**src/rtl/avs_ctrl_pkg.sv**
```systemverilog
// avs_ctrl_pkg: shared sequencer state encoding and default widths
package avs_ctrl_pkg;
  localparam int TMO_W_DEF = 16;
  localparam int TMO_CYCLES_DEF = 50000;
  localparam int CNT_W_DEF = 16;
  localparam logic [2:0] ST_IDLE = 3'd0;
  localparam logic [2:0] ST_FFT = 3'd1;
  localparam logic [2:0] ST_EST = 3'd2;
  localparam logic [2:0] ST_TX = 3'd3;
  localparam logic [2:0] ST_WAIT_END = 3'd4;
  typedef enum logic [2:0] {
    S_IDLE = ST_IDLE,
    S_FFT = ST_FFT,
    S_EST = ST_EST,
    S_TX = ST_TX,
    S_WAIT_END = ST_WAIT_END
  } seq_state_t;
endpackage

```
**src/rtl/stage_timer.sv**
```systemverilog
// stage_timer: per-stage cycle counter; tc marks the last allowed cycle of a stage
module stage_timer
  import avs_ctrl_pkg::*;
#(
  parameter int TMO_W = TMO_W_DEF,
  parameter int TMO_CYCLES = TMO_CYCLES_DEF
) (
  input  logic clock,
  input  logic reset,
  input  logic load,
  input  logic en,
  output logic tc
);
  logic [TMO_W-1:0] count;
  assign tc = count == TMO_W'(TMO_CYCLES - 1);
  always_ff @(posedge clock or negedge reset) begin
    if (!reset) count <= '0;
    else if (load) count <= '0;
    else if (en && !tc) count <= count + TMO_W'(1);
  end
endmodule

```
**src/rtl/event_proc_sequencer.sv**
```systemverilog
// event_proc_sequencer: runs FFT -> estimators -> TX once per event onset, with per-stage timeout
module event_proc_sequencer
  import avs_ctrl_pkg::*;
#(
  parameter int TMO_W = TMO_W_DEF,
  parameter int TMO_CYCLES = TMO_CYCLES_DEF,
  parameter int CNT_W = CNT_W_DEF,
  parameter bit REPEAT = 1'b0
) (
  input  logic             clock,
  input  logic             reset,
  input  logic             eventDetected,
  input  logic             fft_done,
  input  logic             freq_done,
  input  logic             bw_done,
  input  logic             tx_done,
  input  logic             clear_err,
  output logic             fft_start,
  output logic             est_start,
  output logic             tx_start,
  output logic             busy,
  output logic             error,
  output logic [2:0]       stage,
  output logic [CNT_W-1:0] event_count,
  output logic [CNT_W-1:0] overrun_count,
  output logic [CNT_W-1:0] abort_count
);
  seq_state_t state, nxt;
  logic prev_evt, onset, first, freq_l, bw_l, freq_ok, bw_ok, stage_done, abort, enter, tc;
  assign onset = eventDetected && !prev_evt;
  // the start-pulse cycle is the stage entry cycle, where done inputs are ignored
  assign first = fft_start || est_start || tx_start;
  assign busy = state inside {S_FFT, S_EST, S_TX};
  assign stage = state;
  assign freq_ok = freq_l || (freq_done && !first);
  assign bw_ok = bw_l || (bw_done && !first);
  assign stage_done = !first && (state == S_FFT ? fft_done :
                                 state == S_EST ? freq_ok && bw_ok :
                                 state == S_TX && tx_done);
  assign abort = busy && tc && !stage_done;
  assign enter = nxt != state && nxt inside {S_FFT, S_EST, S_TX};
  always_comb begin
    nxt = state;
    case (state)
      S_IDLE:     nxt = onset ? S_FFT : S_IDLE;
      S_FFT:      nxt = stage_done ? S_EST : abort ? S_WAIT_END : S_FFT;
      S_EST:      nxt = stage_done ? S_TX : abort ? S_WAIT_END : S_EST;
      S_TX:       nxt = stage_done ? (REPEAT && eventDetected ? S_FFT : S_WAIT_END) :
                        abort ? S_WAIT_END : S_TX;
      S_WAIT_END: nxt = eventDetected ? S_WAIT_END : S_IDLE;
      default:    nxt = S_IDLE;
    endcase
  end
  stage_timer #(.TMO_W(TMO_W), .TMO_CYCLES(TMO_CYCLES)) u_timer (
    .clock(clock),
    .reset(reset),
    .load(enter),
    .en(busy),
    .tc(tc)
  );
  always_ff @(posedge clock or negedge reset) begin
    if (!reset) begin
      state <= S_IDLE;
      prev_evt <= 1'b0;
      fft_start <= 1'b0;
      est_start <= 1'b0;
      tx_start <= 1'b0;
      freq_l <= 1'b0;
      bw_l <= 1'b0;
      error <= 1'b0;
      event_count <= '0;
      overrun_count <= '0;
      abort_count <= '0;
    end else begin
      state <= nxt;
      prev_evt <= eventDetected;
      fft_start <= enter && nxt == S_FFT;
      est_start <= enter && nxt == S_EST;
      tx_start <= enter && nxt == S_TX;
      freq_l <= state == S_EST && freq_ok;
      bw_l <= state == S_EST && bw_ok;
      error <= abort || (error && !clear_err);
      if (onset && state == S_IDLE && !(&event_count)) event_count <= event_count + CNT_W'(1);
      if (onset && state != S_IDLE && !(&overrun_count)) overrun_count <= overrun_count + CNT_W'(1);
      if (abort && !(&abort_count)) abort_count <= abort_count + CNT_W'(1);
    end
  end
endmodule
```
**config.mk**
```make
export PLATFORM = ihp-sg13g2
export DESIGN_NAME = event_proc_sequencer
export DESIGN_NICKNAME = d
export VERILOG_FILES = /design/src/rtl/avs_ctrl_pkg.sv /design/src/rtl/stage_timer.sv /design/src/rtl/event_proc_sequencer.sv
export SDC_FILE = /design/constraint.sdc
export NUM_CORES = 1
export LEC_CHECK = 0
export ABC_AREA = 1
export ABC_CLOCK_PERIOD_IN_PS = 1520
export BUFFER_PORTS_ARGS = -buffer_cell sg13g2_buf_2
export CAP_MARGIN = 20
export CORE_UTILIZATION = 40
export CTS_BUF_LIST = sg13g2_buf_2 sg13g2_buf_4 sg13g2_buf_8
export DETAILED_ROUTE_END_ITERATION = 10
export PLACE_DENSITY = 0.63
export SLEW_MARGIN = 20
export SYNTH_ARGS = -nofsm -noshare
export SYNTH_HDL_FRONTEND = slang
export SYNTH_SLANG_ARGS = --single-unit
```
**constraint.sdc**
```tcl
create_clock -name clock -period 1.52 [get_ports clock]
set_input_delay 0.304 -clock clock [delete_from_list [all_inputs] [get_ports clock]]
set_output_delay 0.304 -clock clock [all_outputs]
set_load 0.01 [all_outputs]
```
**ihp-sg13g2_excerpts/config.mk**
```make
# Excerpt of ihp-sg13g2/config.mk
# The design's config.mk overrides what is set with ?=.
export DONT_USE_CELLS += \
sg13g2_lgcp_1 \
sg13g2_sighold \
sg13g2_slgcp_1 \
sg13g2_dfrbp_2
export MIN_ROUTING_LAYER    ?= Metal2
export MAX_ROUTING_LAYER    ?= Metal5
```
**ihp-sg13g2_excerpts/tech.lef**
```lef
# Excerpt of ihp-sg13g2/lef/sg13g2_tech.lef
LAYER Metal2
  TYPE ROUTING ;
  DIRECTION VERTICAL ;
  PITCH 0.48 ;
  WIDTH 0.20 ;
END Metal2
LAYER Metal3
  TYPE ROUTING ;
  DIRECTION HORIZONTAL ;
  PITCH 0.42 ;
  WIDTH 0.20 ;
END Metal3
LAYER Metal4
  TYPE ROUTING ;
  DIRECTION VERTICAL ;
  PITCH 0.48 ;
  WIDTH 0.20 ;
END Metal4
LAYER Metal5
  TYPE ROUTING ;
  DIRECTION HORIZONTAL ;
  PITCH 0.42 ;
  WIDTH 0.20 ;
END Metal5
# Excerpt of ihp-sg13g2/lef/sg13g2_stdcell.lef
SITE CoreSite
  CLASS CORE ;
  SIZE 0.48 BY 3.78 ;
END CoreSite
```
**ihp-sg13g2_excerpts/setRC.tcl**
```tcl
# Excerpt of ihp-sg13g2/setRC.tcl
# kohm/um and pF/um, for estimates until the routed wires are extracted.
set_layer_rc -layer Metal2 -resistance 2.53519E-03 -capacitance 1.69121E-04
set_layer_rc -layer Metal3 -resistance 1.54329E-03 -capacitance 1.82832E-04
set_layer_rc -layer Metal4 -resistance 6.31424E-04 -capacitance 1.66454E-04
set_layer_rc -layer Metal5 -resistance 6.84051E-04 -capacitance 8.57431E-05
set_wire_rc -signal -resistance 2.07259E-03 -capacitance 1.73072E-04
set_wire_rc -clock -resistance 2.48603E-03 -capacitance 1.44812E-04
```
**ihp-sg13g2_excerpts/cells.lib**
```liberty
/* Parts of the Liberty data used for synthesis and timing (excerpt, values as in the source). It
   holds, for a selection of cell families, the type with the most total area after synthesis of run
   1. It also covers part of the worst setup path after layout of run 1. Delay tables are given for
   some arcs of that path, cut to the rows and columns near its slews and loads. Everything else is
   left out. */
/* ihp-sg13g2/lib/sg13g2_stdcell_typ_1p20V_25C.lib */
library (sg13g2_stdcell_typ_1p20V_25C) {
  delay_model : table_lookup;
  capacitive_load_unit (1,pf);
  leakage_power_unit : "1pW";
  time_unit : "1ns";
  voltage_unit : "1V";
  nom_temperature : 25;
  nom_voltage : 1.2;
  operating_conditions (sg13g2_stdcell_typ_1p20V_25C) {
    process : 1;
    temperature : 25;
    voltage : 1.2;
  }
  lu_table_template (TIMING_DELAY_7x7ds1) {
    variable_1 : input_net_transition;
    variable_2 : total_output_net_capacitance;
  }
  cell (sg13g2_buf_1) {
    area : 7.2576;
    pin (X) {
      direction : "output";
      function : "A";
      max_capacitance : 0.3;
      timing () {
        related_pin : "A";
        timing_sense : positive_unate;
        timing_type : combinational;
        cell_rise (TIMING_DELAY_7x7ds1) {
          index_1 ("0.0186, 0.0966");
          index_2 ("0.001, 0.0234");
          values ( \
            "0.0497009, 0.115315", \
            "0.0829743, 0.149228" \
          );
        }
      }
    }
    pin (A) {
      direction : "input";
      capacitance : 0.00226339;
    }
  }
  cell (sg13g2_buf_8) {
    area : 23.5872;
    pin (X) {
      direction : "output";
      function : "A";
      max_capacitance : 2.4;
      timing () {
        related_pin : "A";
        timing_sense : positive_unate;
        timing_type : combinational;
        cell_fall (TIMING_DELAY_7x7ds1) {
          index_1 ("0.0186, 0.0966");
          index_2 ("0.001, 0.1872");
          values ( \
            "0.0630408, 0.128584", \
            "0.100198, 0.166951" \
          );
        }
      }
    }
    pin (A) {
      direction : "input";
      capacitance : 0.00856578;
    }
  }
  cell (sg13g2_dfrbpq_1) {
    area : 48.9888;
    cell_leakage_power : 510.516;
    pin (Q) {
      direction : "output";
      function : "IQ";
      max_capacitance : 0.3;
    }
    pin (CLK) {
      direction : "input";
      capacitance : 0.00276968;
    }
    pin (D) {
      direction : "input";
      capacitance : 0.00141962;
    }
    pin (RESET_B) {
      direction : "input";
      capacitance : 0.00508666;
    }
    ff (IQ,IQN) {
      clear : "RESET_B'";
      clocked_on : "CLK";
      next_state : "D";
    }
  }
  cell (sg13g2_dfrbpq_2) {
    area : 50.8032;
    pin (Q) {
      direction : "output";
      function : "IQ";
      max_capacitance : 0.6;
      timing () {
        related_pin : "CLK";
        timing_sense : non_unate;
        timing_type : rising_edge;
        cell_rise (TIMING_DELAY_7x7ds1) {
          index_1 ("0.0186, 0.0966");
          index_2 ("0.001, 0.0468, 0.078");
          values ( \
            "0.167479, 0.239245, 0.282804", \
            "0.205028, 0.276785, 0.320311" \
          );
        }
      }
    }
    pin (CLK) {
      direction : "input";
      capacitance : 0.00277906;
    }
    pin (D) {
      direction : "input";
      capacitance : 0.00142328;
    }
    pin (RESET_B) {
      direction : "input";
      capacitance : 0.00513072;
    }
    ff (IQ,IQN) {
      clear : "RESET_B'";
      clocked_on : "CLK";
      next_state : "D";
    }
  }
  cell (sg13g2_nand2_1) {
    area : 7.2576;
    cell_leakage_power : 81.2456;
    pin (Y) {
      direction : "output";
      function : "!(A*B)";
      max_capacitance : 0.3;
    }
    pin (A) {
      direction : "input";
      capacitance : 0.00288593;
    }
    pin (B) {
      direction : "input";
      capacitance : 0.00297812;
    }
  }
  cell (sg13g2_nand2_2) {
    area : 10.8864;
    pin (Y) {
      direction : "output";
      function : "!(A*B)";
      max_capacitance : 0.6;
      timing () {
        related_pin : "A";
        timing_sense : negative_unate;
        timing_type : combinational;
        cell_fall (TIMING_DELAY_7x7ds1) {
          index_1 ("0.0186, 0.0966, 0.174");
          index_2 ("0.001, 0.0468");
          values ( \
            "0.027759, 0.128487", \
            "0.0486642, 0.169885", \
            "0.0604594, 0.205843" \
          );
        }
      }
    }
    pin (A) {
      direction : "input";
      capacitance : 0.00559162;
    }
    pin (B) {
      direction : "input";
      capacitance : 0.00571313;
    }
  }
  cell (sg13g2_nand3_1) {
    area : 9.072;
    pin (Y) {
      direction : "output";
      function : "!(A*B*C)";
      max_capacitance : 0.3;
      timing () {
        related_pin : "C";
        timing_sense : negative_unate;
        timing_type : combinational;
        cell_fall (TIMING_DELAY_7x7ds1) {
          index_1 ("0.0186, 0.0966, 0.174");
          index_2 ("0.001, 0.0234");
          values ( \
            "0.0571511, 0.192513", \
            "0.0828929, 0.223763", \
            "0.099889, 0.250183" \
          );
        }
      }
    }
    pin (A) {
      direction : "input";
      capacitance : 0.00287977;
    }
    pin (B) {
      direction : "input";
      capacitance : 0.00300949;
    }
    pin (C) {
      direction : "input";
      capacitance : 0.00297917;
    }
  }
  cell (sg13g2_nor2b_2) {
    area : 12.7008;
    pin (Y) {
      direction : "output";
      function : "!(A+!B_N)";
      max_capacitance : 0.6;
      timing () {
        related_pin : "A";
        timing_sense : negative_unate;
        timing_type : combinational;
        cell_rise (TIMING_DELAY_7x7ds1) {
          index_1 ("0.0186, 0.0966, 0.174");
          index_2 ("0.001, 0.0468");
          values ( \
            "0.0307219, 0.166918", \
            "0.0513053, 0.202243", \
            "0.0617032, 0.235822" \
          );
        }
      }
    }
    pin (A) {
      direction : "input";
      capacitance : 0.00567165;
    }
    pin (B_N) {
      direction : "input";
      capacitance : 0.00268047;
    }
  }
  cell (sg13g2_xnor2_1) {
    area : 14.5152;
    cell_leakage_power : 194.767;
    pin (Y) {
      direction : "output";
      function : "!(A^B)";
      max_capacitance : 0.3;
    }
    pin (A) {
      direction : "input";
      capacitance : 0.00562179;
    }
    pin (B) {
      direction : "input";
      capacitance : 0.00508831;
    }
  }
}
```
After elaboration in Yosys (flattened, before gate mapping). Cells that the tools add are included.

Add/sub/neg operators: 4. Equal/unequal tests: 9. Mux-type cells: 13. Reduce and logical (&&, ||, !) cells: 42.

Operators with widths (count): $add 16x1->16 const B (4); $reduce_and 16->1 (3); $mux 16 (2); $logic_and 1x1->1 (21); $mux 3 (7); $eq 16x16->1 const B (1); $pmux 3 s5 (1); $eq 3x2->1 const B (4); $reduce_bool 3->1 (3); $logic_not 1->1 (8); $eq 3x1->1 const B (2); $logic_or 1x1->1 (5); $eq 3x3->1 const B (1); $logic_not 3->1 (1); $mux 1 (3); $ne 3x3->1 (1); $reduce_bool 2->1 (1).

Register bits after elaboration: 74. Output and inout bits: 56.

Logic depth before layout (Yosys ltp). Gate-level depths: netlist of run 1.

Depth after elaboration: 18. Mapped depth: 16. Gate-level depth less buffers: 15.

Hierarchy. Synthesis of run 1 repeated with hierarchy kept, for this count alone.

Cells, all modules: 474. Area total of the unflattened synthesis: 7208.6 µm².

Modules (own cells, without submodules): event_proc_sequencer (times used 1, cells an instance 369, area each 5695.4 µm², seq. area each 2841.4 µm²); stage_timer (times used 1, cells an instance 105, area each 1513.2 µm², seq. area each 783.8 µm²).

Worst setup path after synthesis of run 1. Ideal clock, no wire load.

Path kind: flip-flop to flip-flop. From: reg overrun_count[0]. To: reg overrun_count[9]. Data arrival time: 1.535 ns. Data required time: 1.401 ns. Setup slack: -0.134 ns. Stages on the path, launching flop included: 17. Path buffers: 2. Cell sequence: dfrbpq_1 nand2_2 nor2b_2 nand2_2 nor2b_1 nand2_1 nor2b_2 nand2_2 nor2b_2 nand4_1 nor2b_1 nand3_1 buf_4 nand2_2 buf_4 nand2_1 nand2_2.

Cells in the longest elaborated chain, start to end: 3. Elaborated cells on any way between the ends: 4. Classes of those cells: 1 x add/sub; 3 x reduce/logical.

Ends and longest elaborated chain: from (decl) (line event_proc_sequencer.sv:25) `output logic [CNT_W-1:0] overrun_count,`; from (signal assigned) (line event_proc_sequencer.sv:84) `if (onset && state != S_IDLE && !(&overrun_count)) overrun_count <= overrun_count + CNT_W'(1);`; branches (longest 3 deep; another with $add 16x1->16).

Parallel ways; which one is timed is not known. A chain may end at the register's enable or synchronous reset.

Worst setup path after layout of run 1.
From: reg overrun_count[1]. To: reg overrun_count[5].

The elaborated chain is that of the path after synthesis.

The excerpt's cells in the synthesized netlist of run 1.
Cells by type: dfrbpq_1 (count 74, area 3625.2 µm²); nand2_1 (count 95, area 689.5 µm²); nand3_1 (count 63, area 571.5 µm²); xnor2_1 (count 29, area 420.9 µm²); nand2_2 (count 10, area 108.9 µm²); buf_8 (count 3, area 70.8 µm²); nor2b_2 (count 5, area 63.5 µm²); buf_1 (count 1, area 7.3 µm²); other types (20) (count 177, area 1598.4 µm²); all cells (count 457, area 7155.9 µm²).

Slew, load and delay along the final worst setup path of run 1. Loads are pin plus wire capacitance. Wire resistance can move a delay away from a plain table lookup.

Path kind: flip-flop to flip-flop. Clock arrival at the launching flip-flop: 0.3248 ns.

Arcs: dfrbpq_2 (pins CLK->Q, edges rise->rise, wire delay to the input 0.0000 ns, input slew 0.0329 ns, load 0.0108 pF, cell delay 0.1897 ns, arrival at the output 0.5145 ns); nand2_2 (pins B->Y, edges rise->fall, wire delay to the input 0.0001 ns, input slew 0.0361 ns, load 0.0143 pF, cell delay 0.0687 ns, arrival at the output 0.5833 ns); nor2b_2 (pins A->Y, edges fall->rise, wire delay to the input 0.0002 ns, input slew 0.0547 ns, load 0.0096 pF, cell delay 0.0672 ns, arrival at the output 0.6506 ns); nand2_2 (pins A->Y, edges rise->fall, wire delay to the input 0.0001 ns, input slew 0.0612 ns, load 0.0096 pF, cell delay 0.0603 ns, arrival at the output 0.7110 ns); nor2b_2 (pins A->Y, edges fall->rise, wire delay to the input 0.0001 ns, input slew 0.0478 ns, load 0.0082 pF, cell delay 0.0607 ns, arrival at the output 0.7718 ns); buf_1 (pins A->X, edges rise->rise, wire delay to the input 0.0001 ns, input slew 0.0548 ns, load 0.0093 pF, cell delay 0.0894 ns, arrival at the output 0.8612 ns); nand2_2 (pins A->Y, edges rise->fall, wire delay to the input 0.0002 ns, input slew 0.0471 ns, load 0.0151 pF, cell delay 0.0686 ns, arrival at the output 0.9300 ns); nor2b_2 (pins A->Y, edges fall->rise, wire delay to the input 0.0002 ns, input slew 0.0648 ns, load 0.0098 pF, cell delay 0.0707 ns, arrival at the output 1.0010 ns); nand2_2 (pins A->Y, edges rise->fall, wire delay to the input 0.0001 ns, input slew 0.0635 ns, load 0.0098 pF, cell delay 0.0613 ns, arrival at the output 1.0623 ns); nor2b_2 (pins A->Y, edges fall->rise, wire delay to the input 0.0001 ns, input slew 0.0481 ns, load 0.0085 pF, cell delay 0.0617 ns, arrival at the output 1.1241 ns); nand4_1 (pins A->Y, edges rise->fall, wire delay to the input 0.0001 ns, input slew 0.0559 ns, load 0.0093 pF, cell delay 0.1374 ns, arrival at the output 1.2615 ns); nor2b_1 (pins A->Y, edges fall->rise, wire delay to the input 0.0001 ns, input slew 0.1404 ns, load 0.0073 pF, cell delay 0.1093 ns, arrival at the output 1.3709 ns); nand3_1 (pins C->Y, edges rise->fall, wire delay to the input 0.0001 ns, input slew 0.0941 ns, load 0.0094 pF, cell delay 0.1347 ns, arrival at the output 1.5057 ns); buf_2 (pins A->X, edges fall->fall, wire delay to the input 0.0000 ns, input slew 0.1036 ns, load 0.0221 pF, cell delay 0.1282 ns, arrival at the output 1.6339 ns); buf_8 (pins A->X, edges fall->fall, wire delay to the input 0.0005 ns, input slew 0.0474 ns, load 0.0338 pF, cell delay 0.0883 ns, arrival at the output 1.7227 ns); nand3_1 (pins C->Y, edges fall->rise, wire delay to the input 0.0003 ns, input slew 0.0282 ns, load 0.0049 pF, cell delay 0.0466 ns, arrival at the output 1.7697 ns); nand2_1 (pins B->Y, edges rise->fall, wire delay to the input 0.0000 ns, input slew 0.0550 ns, load 0.0057 pF, cell delay 0.0671 ns, arrival at the output 1.8368 ns).

Data arrival time: 1.8369 ns. Data required time: 1.7262 ns. Setup slack: -0.1106 ns.

==> results of run 1 <==
[cell usage in the layout, fill, tap and decap left out, types with 3 or more instances in the layout]
cell type  count
buf_1        128
buf_2         84
nand2_1       79
nand3_1       63
dfrbpq_1      63
inv_1         45
xnor2_1       29
nor2_1        28
nand2_2       26
buf_8         22
nor3_1        14
a21oi_1       11
dfrbpq_2      11
nor2b_1       10
nor2b_2       10
xor2_1        10
o21ai_1        9
nor3_2         7
nand4_1        7
nand2b_1       5
nor4_1         4
nor2_2         4
nand3b_1       3
inv_2          3
[stage by stage]
stage	power [uW]	hold slack, ns
floorplan	3600	0.276
global placement	3920	0.279
detailed placement	3950	0.289
CTS	5450	0.0630
global route	5800	0.0398
finish	5530	0.0786
[power breakdown]
part | internal (uW) | switching [uW]
logic | 457 | 578
registers | 2920 | 96.1
clock network | 916 | 562
total | 4300 | 1240
[path summary, 6_finish.rpt]
check | start | endpoint | slack [ns] | cells past startpoint
setup / recovery | overrun_count[1] | overrun_count[5] | -0.11 | 16
hold reg to reg | error | error | 0.29 | 2
setup reg to reg | overrun_count[1] | overrun_count[5] | -0.11 | 16
max in group asynchronous | reset | overrun_count[2] | 0.88 | 3
min in group asynchronous | reset | abort_count[15] | 0.20 | 1
hold / removal | eventDetected | prev_evt | 0.08 | 1
[per-layer routing]
metal   part of all wire  vias to the layer above  wire, um  track usage
Metal1                 -                     1987         -            -
Metal2              0.56                     1592      8260        0.183
Metal3              0.39                      107      5720       0.0985
Metal4             0.045                        0       658     0.000801
Metal5                 0                        -         0            0
[repair_timing]
action / 4_1_cts / 5_1_grt
endpoints found under the setup margin: 41 / 64
pin swaps: 5 / 27
hold buffers: 0 / 0
endpoints found under the hold margin: 0 / 0
gates resized for setup: 4 / 35
setup buffers: 23 / 52
[kinds of logic (layout without fill, tap and decap cells)]
logic type / count (synthesis) / count (layout)
compound gates: 24 / 24
xor+xnor: 39 / 39
buf+inv: 57 / 284
flops: 74 / 74
simple gates: 263 / 263
[registers in the layout, summed over array words and instances (netlist names)]
register,count
u_timer.count,16
event_count,16
overrun_count,16
stage,3
est_start,1
freq_l,1
prev_evt,1
abort_count,16
bw_l,1
tx_start,1
fft_start,1
error,1
[cell type report]
class,instances,share of cell area
flip-flops and latches,74,0.391
multi-input cells,326,0.341
repair buffers,210,0.189
clock buffers,26,0.0508
inverters,42,0.0251
clock inverters,6,0.00350
==> impl_metrics.json, run 1 <==
{
  "path_class": "flip-flop to flip-flop",
  "tightest_slew_ns": 0.309,
  "skew_ns": 0.00377,
  "cts_tree": "done",
  "dr.pass1.iters": 4,
  "worstPathRequired_ns": 1.73,
  "syn_to_final_growth_pct": 30.3,
  "crit_path_max_incr_delay_ns": 0.19,
  "grt_pass1_vias": 3651,
  "die_x_um": 169,
  "antenna_found_initial": 0,
  "fillers": 1036,
  "final_core_util": 0.528,
  "crit_slowest_cell": "dfrbpq_2",
  "ant_nets": 0,
  "period_minus_slack_ns": 1.63,
  "synthCells": 457,
  "cts_root_buf": "buf_4",
  "synth-xor-area-share": 0.0791,
  "post_dp_cell_area_sq_um": 8130,
  "synthesis.nets": 465,
  "hold_path_class": "primary input to flip-flop",
  "place_congestion": 0.489,
  "gr-total-overflow": 0,
  "fin_cells": 684,
  "violations": "max-fanout violations, negative setup slack",
  "outcome": "finished with violations",
  "cp.arrival_ns": 1.84,
  "crit_buf_inv": 3,
  "ctsLongestPathBuffers": 2,
  "syn_avg_cell_area_sq_um": 15.7,
  "synth_top_cell_by_area": "dfrbpq_1",
  "clock-sinks": 74,
  "final_area_sq_um": 9330,
  "pin_count": 64,
  "post-route-period-util": 1.07,
  "htree_levels": 4,
  "synth_compound_area_frac": 0.0314,
  "drc": 0,
  "relSlewSlack": 0.877,
  "antennaDiodeCount": 0,
  "cp_cell_sequence": "nand2_2 > nor2b_2 > nand2_2 > nor2b_2 > buf_1 > nand2_2 > nor2b_2 > nand2_2 > nor2b_2 > nand4_1 > nor2b_1 > nand3_1 > buf_2 > buf_8 > nand3_1 > nand2_1",
  "ys.warnings.count": 1,
  "yosys.area_share.simple": 0.316,
  "yosysSeqAreaShare": 0.507,
  "dieArea_sq_um": 28500,
  "synth_comb_area_leader": "simple AND/OR/NAND/NOR gates",
  "final.setup.tns_ns": -1.29,
  "cp_max_fo": 8,
  "start_util": 0.405,
  "clk_pin_slew_worst_paths_ns": 0.03,
  "drv_fanout": 1,
  "synth_cell_type_count": 28,
  "slew_violations": 0,
  "clock.fmax_ghz": 0.613,
  "ir_drop_v": 0.00805,
  "yosys-top-cells-area": "dfrbpq_1, nand2_1, nand3_1, xnor2_1, inv_1",
  "crit_path_start_kind": "flip-flop",
  "layout-drive-gt1-share": 0.250,
  "ys.flop_type": "dfrbpq_1",
  "pre_cts_slack_ns": -0.0692,
  "rsz0062_at_grt": "true",
  "dp.cells": 580,
  "hold_viol_final": 0,
  "synth-seq-cells": 74,
  "setup_viol": 18,
  "crit_family": "simple AND/OR/NAND/NOR gates",
  "p_leak_uw": 0.566,
  "grt_pass1_wl_mm": 22.7,
  "drt_iter0_markers": 228,
  "die_height_um": 169,
  "setup_ws_ns": -0.111,
  "multi_input_area_sq_um": 3180,
  "place_hpwl_mm": 10.3,
  "yosysMostFrequentCell": "nand2_1",
  "post_drt_wl_per_cell_um": 21.4,
  "core_area_sq_um": 17700,
  "yosysTopAreaCellShare": 0.507,
  "synth_common_cells": "nand2_1, dfrbpq_1, nand3_1, inv_1, nor2_1",
  "critPathCaptureType": "flip-flop",
  "clk_latency_ns": 0.33,
  "totalWireLength_mm": 14.6,
  "grt_max_degree": 17,
  "portBuffers": 63,
  "seq_area_sq_um": 3650,
  "muxShareOfSynthArea": 0,
  "taps": 0,
  "routed_via_density": 5.39,
  "vias": 3686,
  "num_rows": 35,
  "syn_area_sq_um": 7160,
  "cts_buffers": 17,
  "power_density_nw_per_um2": 593,
  "maxCapViolations": 0,
  "grt_usage": 0.0681,
  "final_nets": 679
}
No activity file was read; power rests on OpenSTA's default activity.
==> run 2, diff against run 1 <==
ABC_AREA = 0   (was 1)
CELL_PAD_IN_SITES_DETAIL_PLACEMENT = 0   (was not set)
CELL_PAD_IN_SITES_GLOBAL_PLACEMENT = 1   (was not set)
PLACE_DENSITY = 0.76   (was 0.63)
REMOVE_ABC_BUFFERS = 1   (was not set)
==> run 2 against run 1 <==
- the run ends with max-fanout violations unresolved
- first-iteration DRC count down 36%
- clock skew up 0.0032 ns
- core utilization down 4.6 points
- combinational power down 26%
- die area down 8.0%
- critical path depth down 9
- largest cell class unchanged
- largest power group unchanged
==> impl_metrics.json, run 2 <==
{
  "crit_family": "simple AND/OR/NAND/NOR gates",
  "hold_ws_ns": 0.0858,
  "clk_pin_slew_worst_paths_ns": 0.03,
  "path_class": "flip-flop to flip-flop",
  "cts_tree": "done",
  "yosysTopAreaCellShare": 0.563,
  "synthCells": 349,
  "routed_via_density": 5.85,
  "layout-drive-gt1-share": 0.199,
  "wl_metal2_mm": 5.88,
  "final_common_cell": "dfrbpq_1",
  "final_area_sq_um": 7600,
  "final_nets": 467,
  "antenna_found_initial": 0,
  "ctsHoldBuffers": 0,
  "power_density_nw_per_um2": 686,
  "maxCapViolations": 0,
  "core_area_sq_um": 15700,
  "ys.flop_type": "dfrbpq_1",
  "clock-sinks": 74,
  "place_hpwl_mm": 8.27,
  "cp_max_fo": 8,
  "cts_root_buf": "buf_4",
  "final.setup.tns_ns": 0,
  "drv_fanout": 1,
  "relSlewSlack": 0.907,
  "setup_viol": 0,
  "place_congestion": 0.482,
  "num_rows": 33,
  "start_util": 0.409,
  "gr-total-overflow": 0,
  "syn_avg_cell_area_sq_um": 18.4,
  "post_dp_cell_area_sq_um": 7170,
  "pin_count": 64,
  "worstPathRequired_ns": 1.73,
  "synth_top_cell_by_area": "dfrbpq_1",
  "crit_buf_inv": 1,
  "die_x_um": 162,
  "grt_max_degree": 17,
  "crit_path_max_incr_delay_ns": 0.33,
  "cts_buffers": 17,
  "antennaDiodeCount": 0,
  "ant_nets": 0,
  "dieArea_sq_um": 26200,
  "rsz0062_at_grt": "false",
  "violations": "max-fanout violations",
  "taps": 0,
  "final_core_util": 0.482,
  "hold_path_class": "primary input to flip-flop",
  "drc": 0,
  "grt_pass1_vias": 2766,
  "htree_levels": 4,
  "syn_area_sq_um": 6440,
  "vias": 2707,
  "yosysMostFrequentCell": "dfrbpq_1",
  "post_cts_resized": 0,
  "portBuffers": 63,
  "cp_cell_sequence": "mux2_1 > nand2_1 > a21oi_1 > or4_1 > buf_1 > nor2_1 > xnor2_1",
  "p_leak_uw": 0.546,
  "drt_iter0_markers": 145,
  "syn_to_final_growth_pct": 18.0,
  "tightest_slew_ns": 0.233,
  "post_drt_wl_per_cell_um": 23.3,
  "grt_pass1_wl_mm": 17.4,
  "synth_common_cells": "dfrbpq_1, nor2_1, nand2_1, xor2_1, nand3_1",
  "post-cts-setup-buffer-count": 0,
  "yosysSeqAreaShare": 0.563,
  "cp.arrival_ns": 1.59,
  "topRoutingLayerUsed": "Metal4",
  "grt_usage": 0.0578,
  "post-route-period-util": 0.912,
  "route.metal4.wl_um": 136,
  "critPathCaptureType": "flip-flop",
  "synth-seq-cells": 74,
  "crit_slowest_cell": "or4_1",
  "crit_path_start_kind": "flip-flop",
  "outcome": "finished with violations",
  "clock.fmax_ghz": 0.721,
  "totalWireLength_mm": 10.8,
  "die_height_um": 162,
  "hold_viol_final": 0,
  "skew_ns": 0.00695,
  "wl_metal3_mm": 4.76,
  "dr.pass1.iters": 4,
  "synth_cell_type_count": 34,
  "period_minus_slack_ns": 1.39,
  "yosys-top-cells-area": "dfrbpq_1, xor2_1, nor2_1, xnor2_1, nand4_1",
  "ctsLongestPathBuffers": 2,
  "clk_latency_ns": 0.33,
  "most-common-layout-cells": "dfrbpq_1, buf_2, nor2_1",
  "ys.warnings.count": 1,
  "slew_violations": 0,
  "ir_drop_v": 0.0120
}
==> run 2: area by class of cell <==
cell class,instances,area [sq um]
fill,923,8150
sequential,74,3630
multi-input combinational,253,2640
timing repair buffer,96,818
clock buffer,17,392
inverter,17,92.5
clock inverter,6,32.7
==> run 2: through the flow <==
step | total power, uW | cells | setup slack (ns)
final | 5210 | 463 | 0.134
after global routing | 5470 | 463 | 0.00789
after CTS | 5270 | 463 | 0.119
after detailed placement | 3940 | 440 | 0.0375
after global placement | 3930 | 440 | 0.0774
after floorplan | 3550 | 344 | 0.130
==> run 2: power breakdown <==
group	internal [uW]	switching [uW]
Sequential	2960	172
Clock	804	512
Combinational	352	415
Total	4110	1100
==> run 2: final timing paths <==
path	slack, ns	to	startpoint	cells after the start
worst max-delay path	0.13	abort_count[1]	stage[1]	7
worst min-delay path	0.09	prev_evt	eventDetected	1
worst max register to register	0.13	abort_count[1]	stage[1]	7
worst min register to register	0.29	freq_l	freq_l	2
max in group asynchronous	0.89	freq_l	reset	3
min in group asynchronous	0.33	u_timer.count[5]	reset	2
==> run 2: cell families after synthesis <==
kind of cell	share of synthesized area
DFF	0.563
AOI/OAI and AO/OA	0.0333
and+or+nand+nor	0.255
xor gates and xnor gates	0.101
buffers and inverters	0.0273
muxes	0.0200
==> run 2: metal layers <==
| layer | track usage | vias up |
|---|---|---|
| Metal1 | - | 1468 |
| Metal2 | 0.144 | 1201 |
| Metal3 | 0.0923 | 38 |
| Metal4 | 0.00104 | 0 |
| Metal5 | 0 | - |
==> run 3, diff against run 2 <==
CORE_MARGIN = 20   (was not set)
==> run 3 against run 2 <==
- clock skew is essentially flat
- highest routed layer unchanged
- largest power group unchanged
- critical path depth is the same
- sequential power is essentially flat
- critical path type unchanged
- worst setup slack gained 0.028 ns
- first-iteration DRC count shrank 21%
- combinational power grew 0.5%
- the run still ends with max-fanout violations unresolved
- final cell count grew 1.3%
==> impl_metrics.json, run 3 (same netlist as run 2, synthesis figures left out) <==
{
  "period_minus_slack_ns": 1.36,
  "clk_latency_ns": 0.33,
  "cp_cell_sequence": "mux2_1 > nand2_1 > a21oi_1 > or4_1 > buf_1 > nor3_1 > xor2_1",
  "combPwrFrac": 0.148,
  "totalWireLength_mm": 10.9,
  "topRoutingLayerUsed": "Metal4",
  "setup_viol": 0,
  "fin_cells": 469,
  "htree_levels": 4,
  "violations": "max-fanout violations",
  "skew_ns": 0.00659,
  "cts_tree": "done",
  "routed_via_density": 5.70,
  "final.setup.tns_ns": 0,
  "ant_nets": 0,
  "final_nets": 473,
  "dr.pass1.iters": 4,
  "dp.cells": 445,
  "crit_path_max_incr_delay_ns": 0.25,
  "post_dp_cell_area_sq_um": 7210,
  "die_x_um": 167,
  "post_drt_wl_per_cell_um": 23.3,
  "crit_family": "simple AND/OR/NAND/NOR gates",
  "crit_buf_inv": 1,
  "grt_max_degree": 17,
  "power.switching_uw": 1110,
  "place_congestion": 0.537,
  "ir_drop_v": 0.00687,
  "core_area_sq_um": 15300,
  "crit_path_start_kind": "flip-flop",
  "slew_violations": 0,
  "dieArea_sq_um": 27800,
  "critPathCaptureType": "flip-flop",
  "clock-sinks": 74,
  "grt_usage": 0.0556,
  "num_rows": 32,
  "fillers": 898,
  "clock.fmax_ghz": 0.736,
  "multi_input_area_sq_um": 2640,
  "final_core_util": 0.500,
  "antennaDiodeCount": 0,
  "grt_pass1_vias": 2766,
  "grt_pass1_wl_mm": 17.8,
  "drt_iter0_markers": 114,
  "worstPathRequired_ns": 1.73,
  "layout-drive-gt1-share": 0.192,
  "cts_root_buf": "buf_4",
  "final_common_cell": "dfrbpq_1",
  "vias": 2674,
  "relSlewSlack": 0.905,
  "route.metal4.wl_um": 115,
  "maxCapViolations": 0,
  "tightest_slew_ns": 0.237,
  "place_hpwl_mm": 8.46,
  "start_util": 0.422,
  "cts_buffers": 17,
  "clockPowerShare": 0.254,
  "power_density_nw_per_um2": 684,
  "post-route-period-util": 0.894,
  "hold_viol_final": 0,
  "wl_metal3_mm": 4.62,
  "die_height_um": 167,
  "post_cts_resized": 0,
  "syn_to_final_growth_pct": 18.7,
  "seq_area_sq_um": 3630,
  "crit_slowest_cell": "dfrbpq_1",
  "power_frac_seq": 0.598,
  "p_leak_uw": 0.511,
  "path_class": "flip-flop to flip-flop",
  "pin_count": 64,
  "antenna_found_initial": 0,
  "p_sw_frac": 0.213,
  "rsz0062_at_grt": "false",
  "final_area_sq_um": 7640,
  "pre_cts_slack_ns": 0.0720,
  "wl_metal2_mm": 6.21,
  "cp.arrival_ns": 1.57,
  "outcome": "finished with violations",
  "portBuffers": 63,
  "taps": 0,
  "gr-total-overflow": 0,
  "cp_max_fo": 6,
  "ctsLongestPathBuffers": 2,
  "hold_path_class": "primary input to flip-flop",
  "most-common-layout-cells": "dfrbpq_1, buf_2, nor2_1",
  "setup_ws_ns": 0.161,
  "p_int_uw": 4110,
  "clk_pin_slew_worst_paths_ns": 0.03,
  "drc": 0,
  "drv_fanout": 1
}
run 3: changes by cell type in the layout (fill, tap and decap cells not counted):
cell,before,now
buf_2,67,64
buf_4,1,2
buf_1,29,37
run 3: per-stage QoR:
stage                     hold WS [ns]  total power (uW)
final                           0.0871              5230
after global routing            0.0594              5460
after CTS                       0.0754              5280
after detailed placement         0.279              3940
after global placement           0.274              3930
after floorplan                  0.260              3550
run 3: what timing repair did:
| item | CTS | global route |
|---|---|---|
| setup buffers | 0 | 1 |
| setup endpoints to repair | 0 | 1 |
| hold buffers | 0 | 0 |
| endpoints found under the hold margin | 0 | 0 |
run 3: final timing paths:
kind / slack [ns] / endpoint / cells after the start / from
setup / recovery: 0.16 / abort_count[2] / 7 / stage[1]
hold / removal: 0.09 / prev_evt / 1 / eventDetected
setup reg to reg: 0.16 / abort_count[2] / 7 / stage[1]
hold reg to reg: 0.28 / overrun_count[10] / 1 / overrun_count[10]
max in group asynchronous: 0.89 / event_count[14] / 3 / reset
min in group asynchronous: 0.22 / u_timer.count[4] / 1 / reset
run 3: layer usage:
layer / track usage / up-vias
Metal3: 0.0846 / 20
Metal2: 0.145 / 1179
Metal1: - / 1475
Metal4: 0 / 0
Metal5: 0 / -
run 3: power groups by stage:
stage / Clock (uW) / Combinational, uW / Sequential, uW
floorplan: 0 / 384 / 3160
global placement: 0 / 778 / 3150
detailed placement: 0 / 786 / 3160
CTS: 1360 / 791 / 3130
global route: 1440 / 873 / 3150
finish: 1330 / 771 / 3130
run 3: layout make-up:
type                            instances  share of cell area
Inverter                               17              0.0121
Clock buffer                           17              0.0513
Clock inverter                          6             0.00427
Timing Repair Buffer                  102               0.113
Sequential cell                        74               0.474
Multi-Input combinational cell        253               0.345
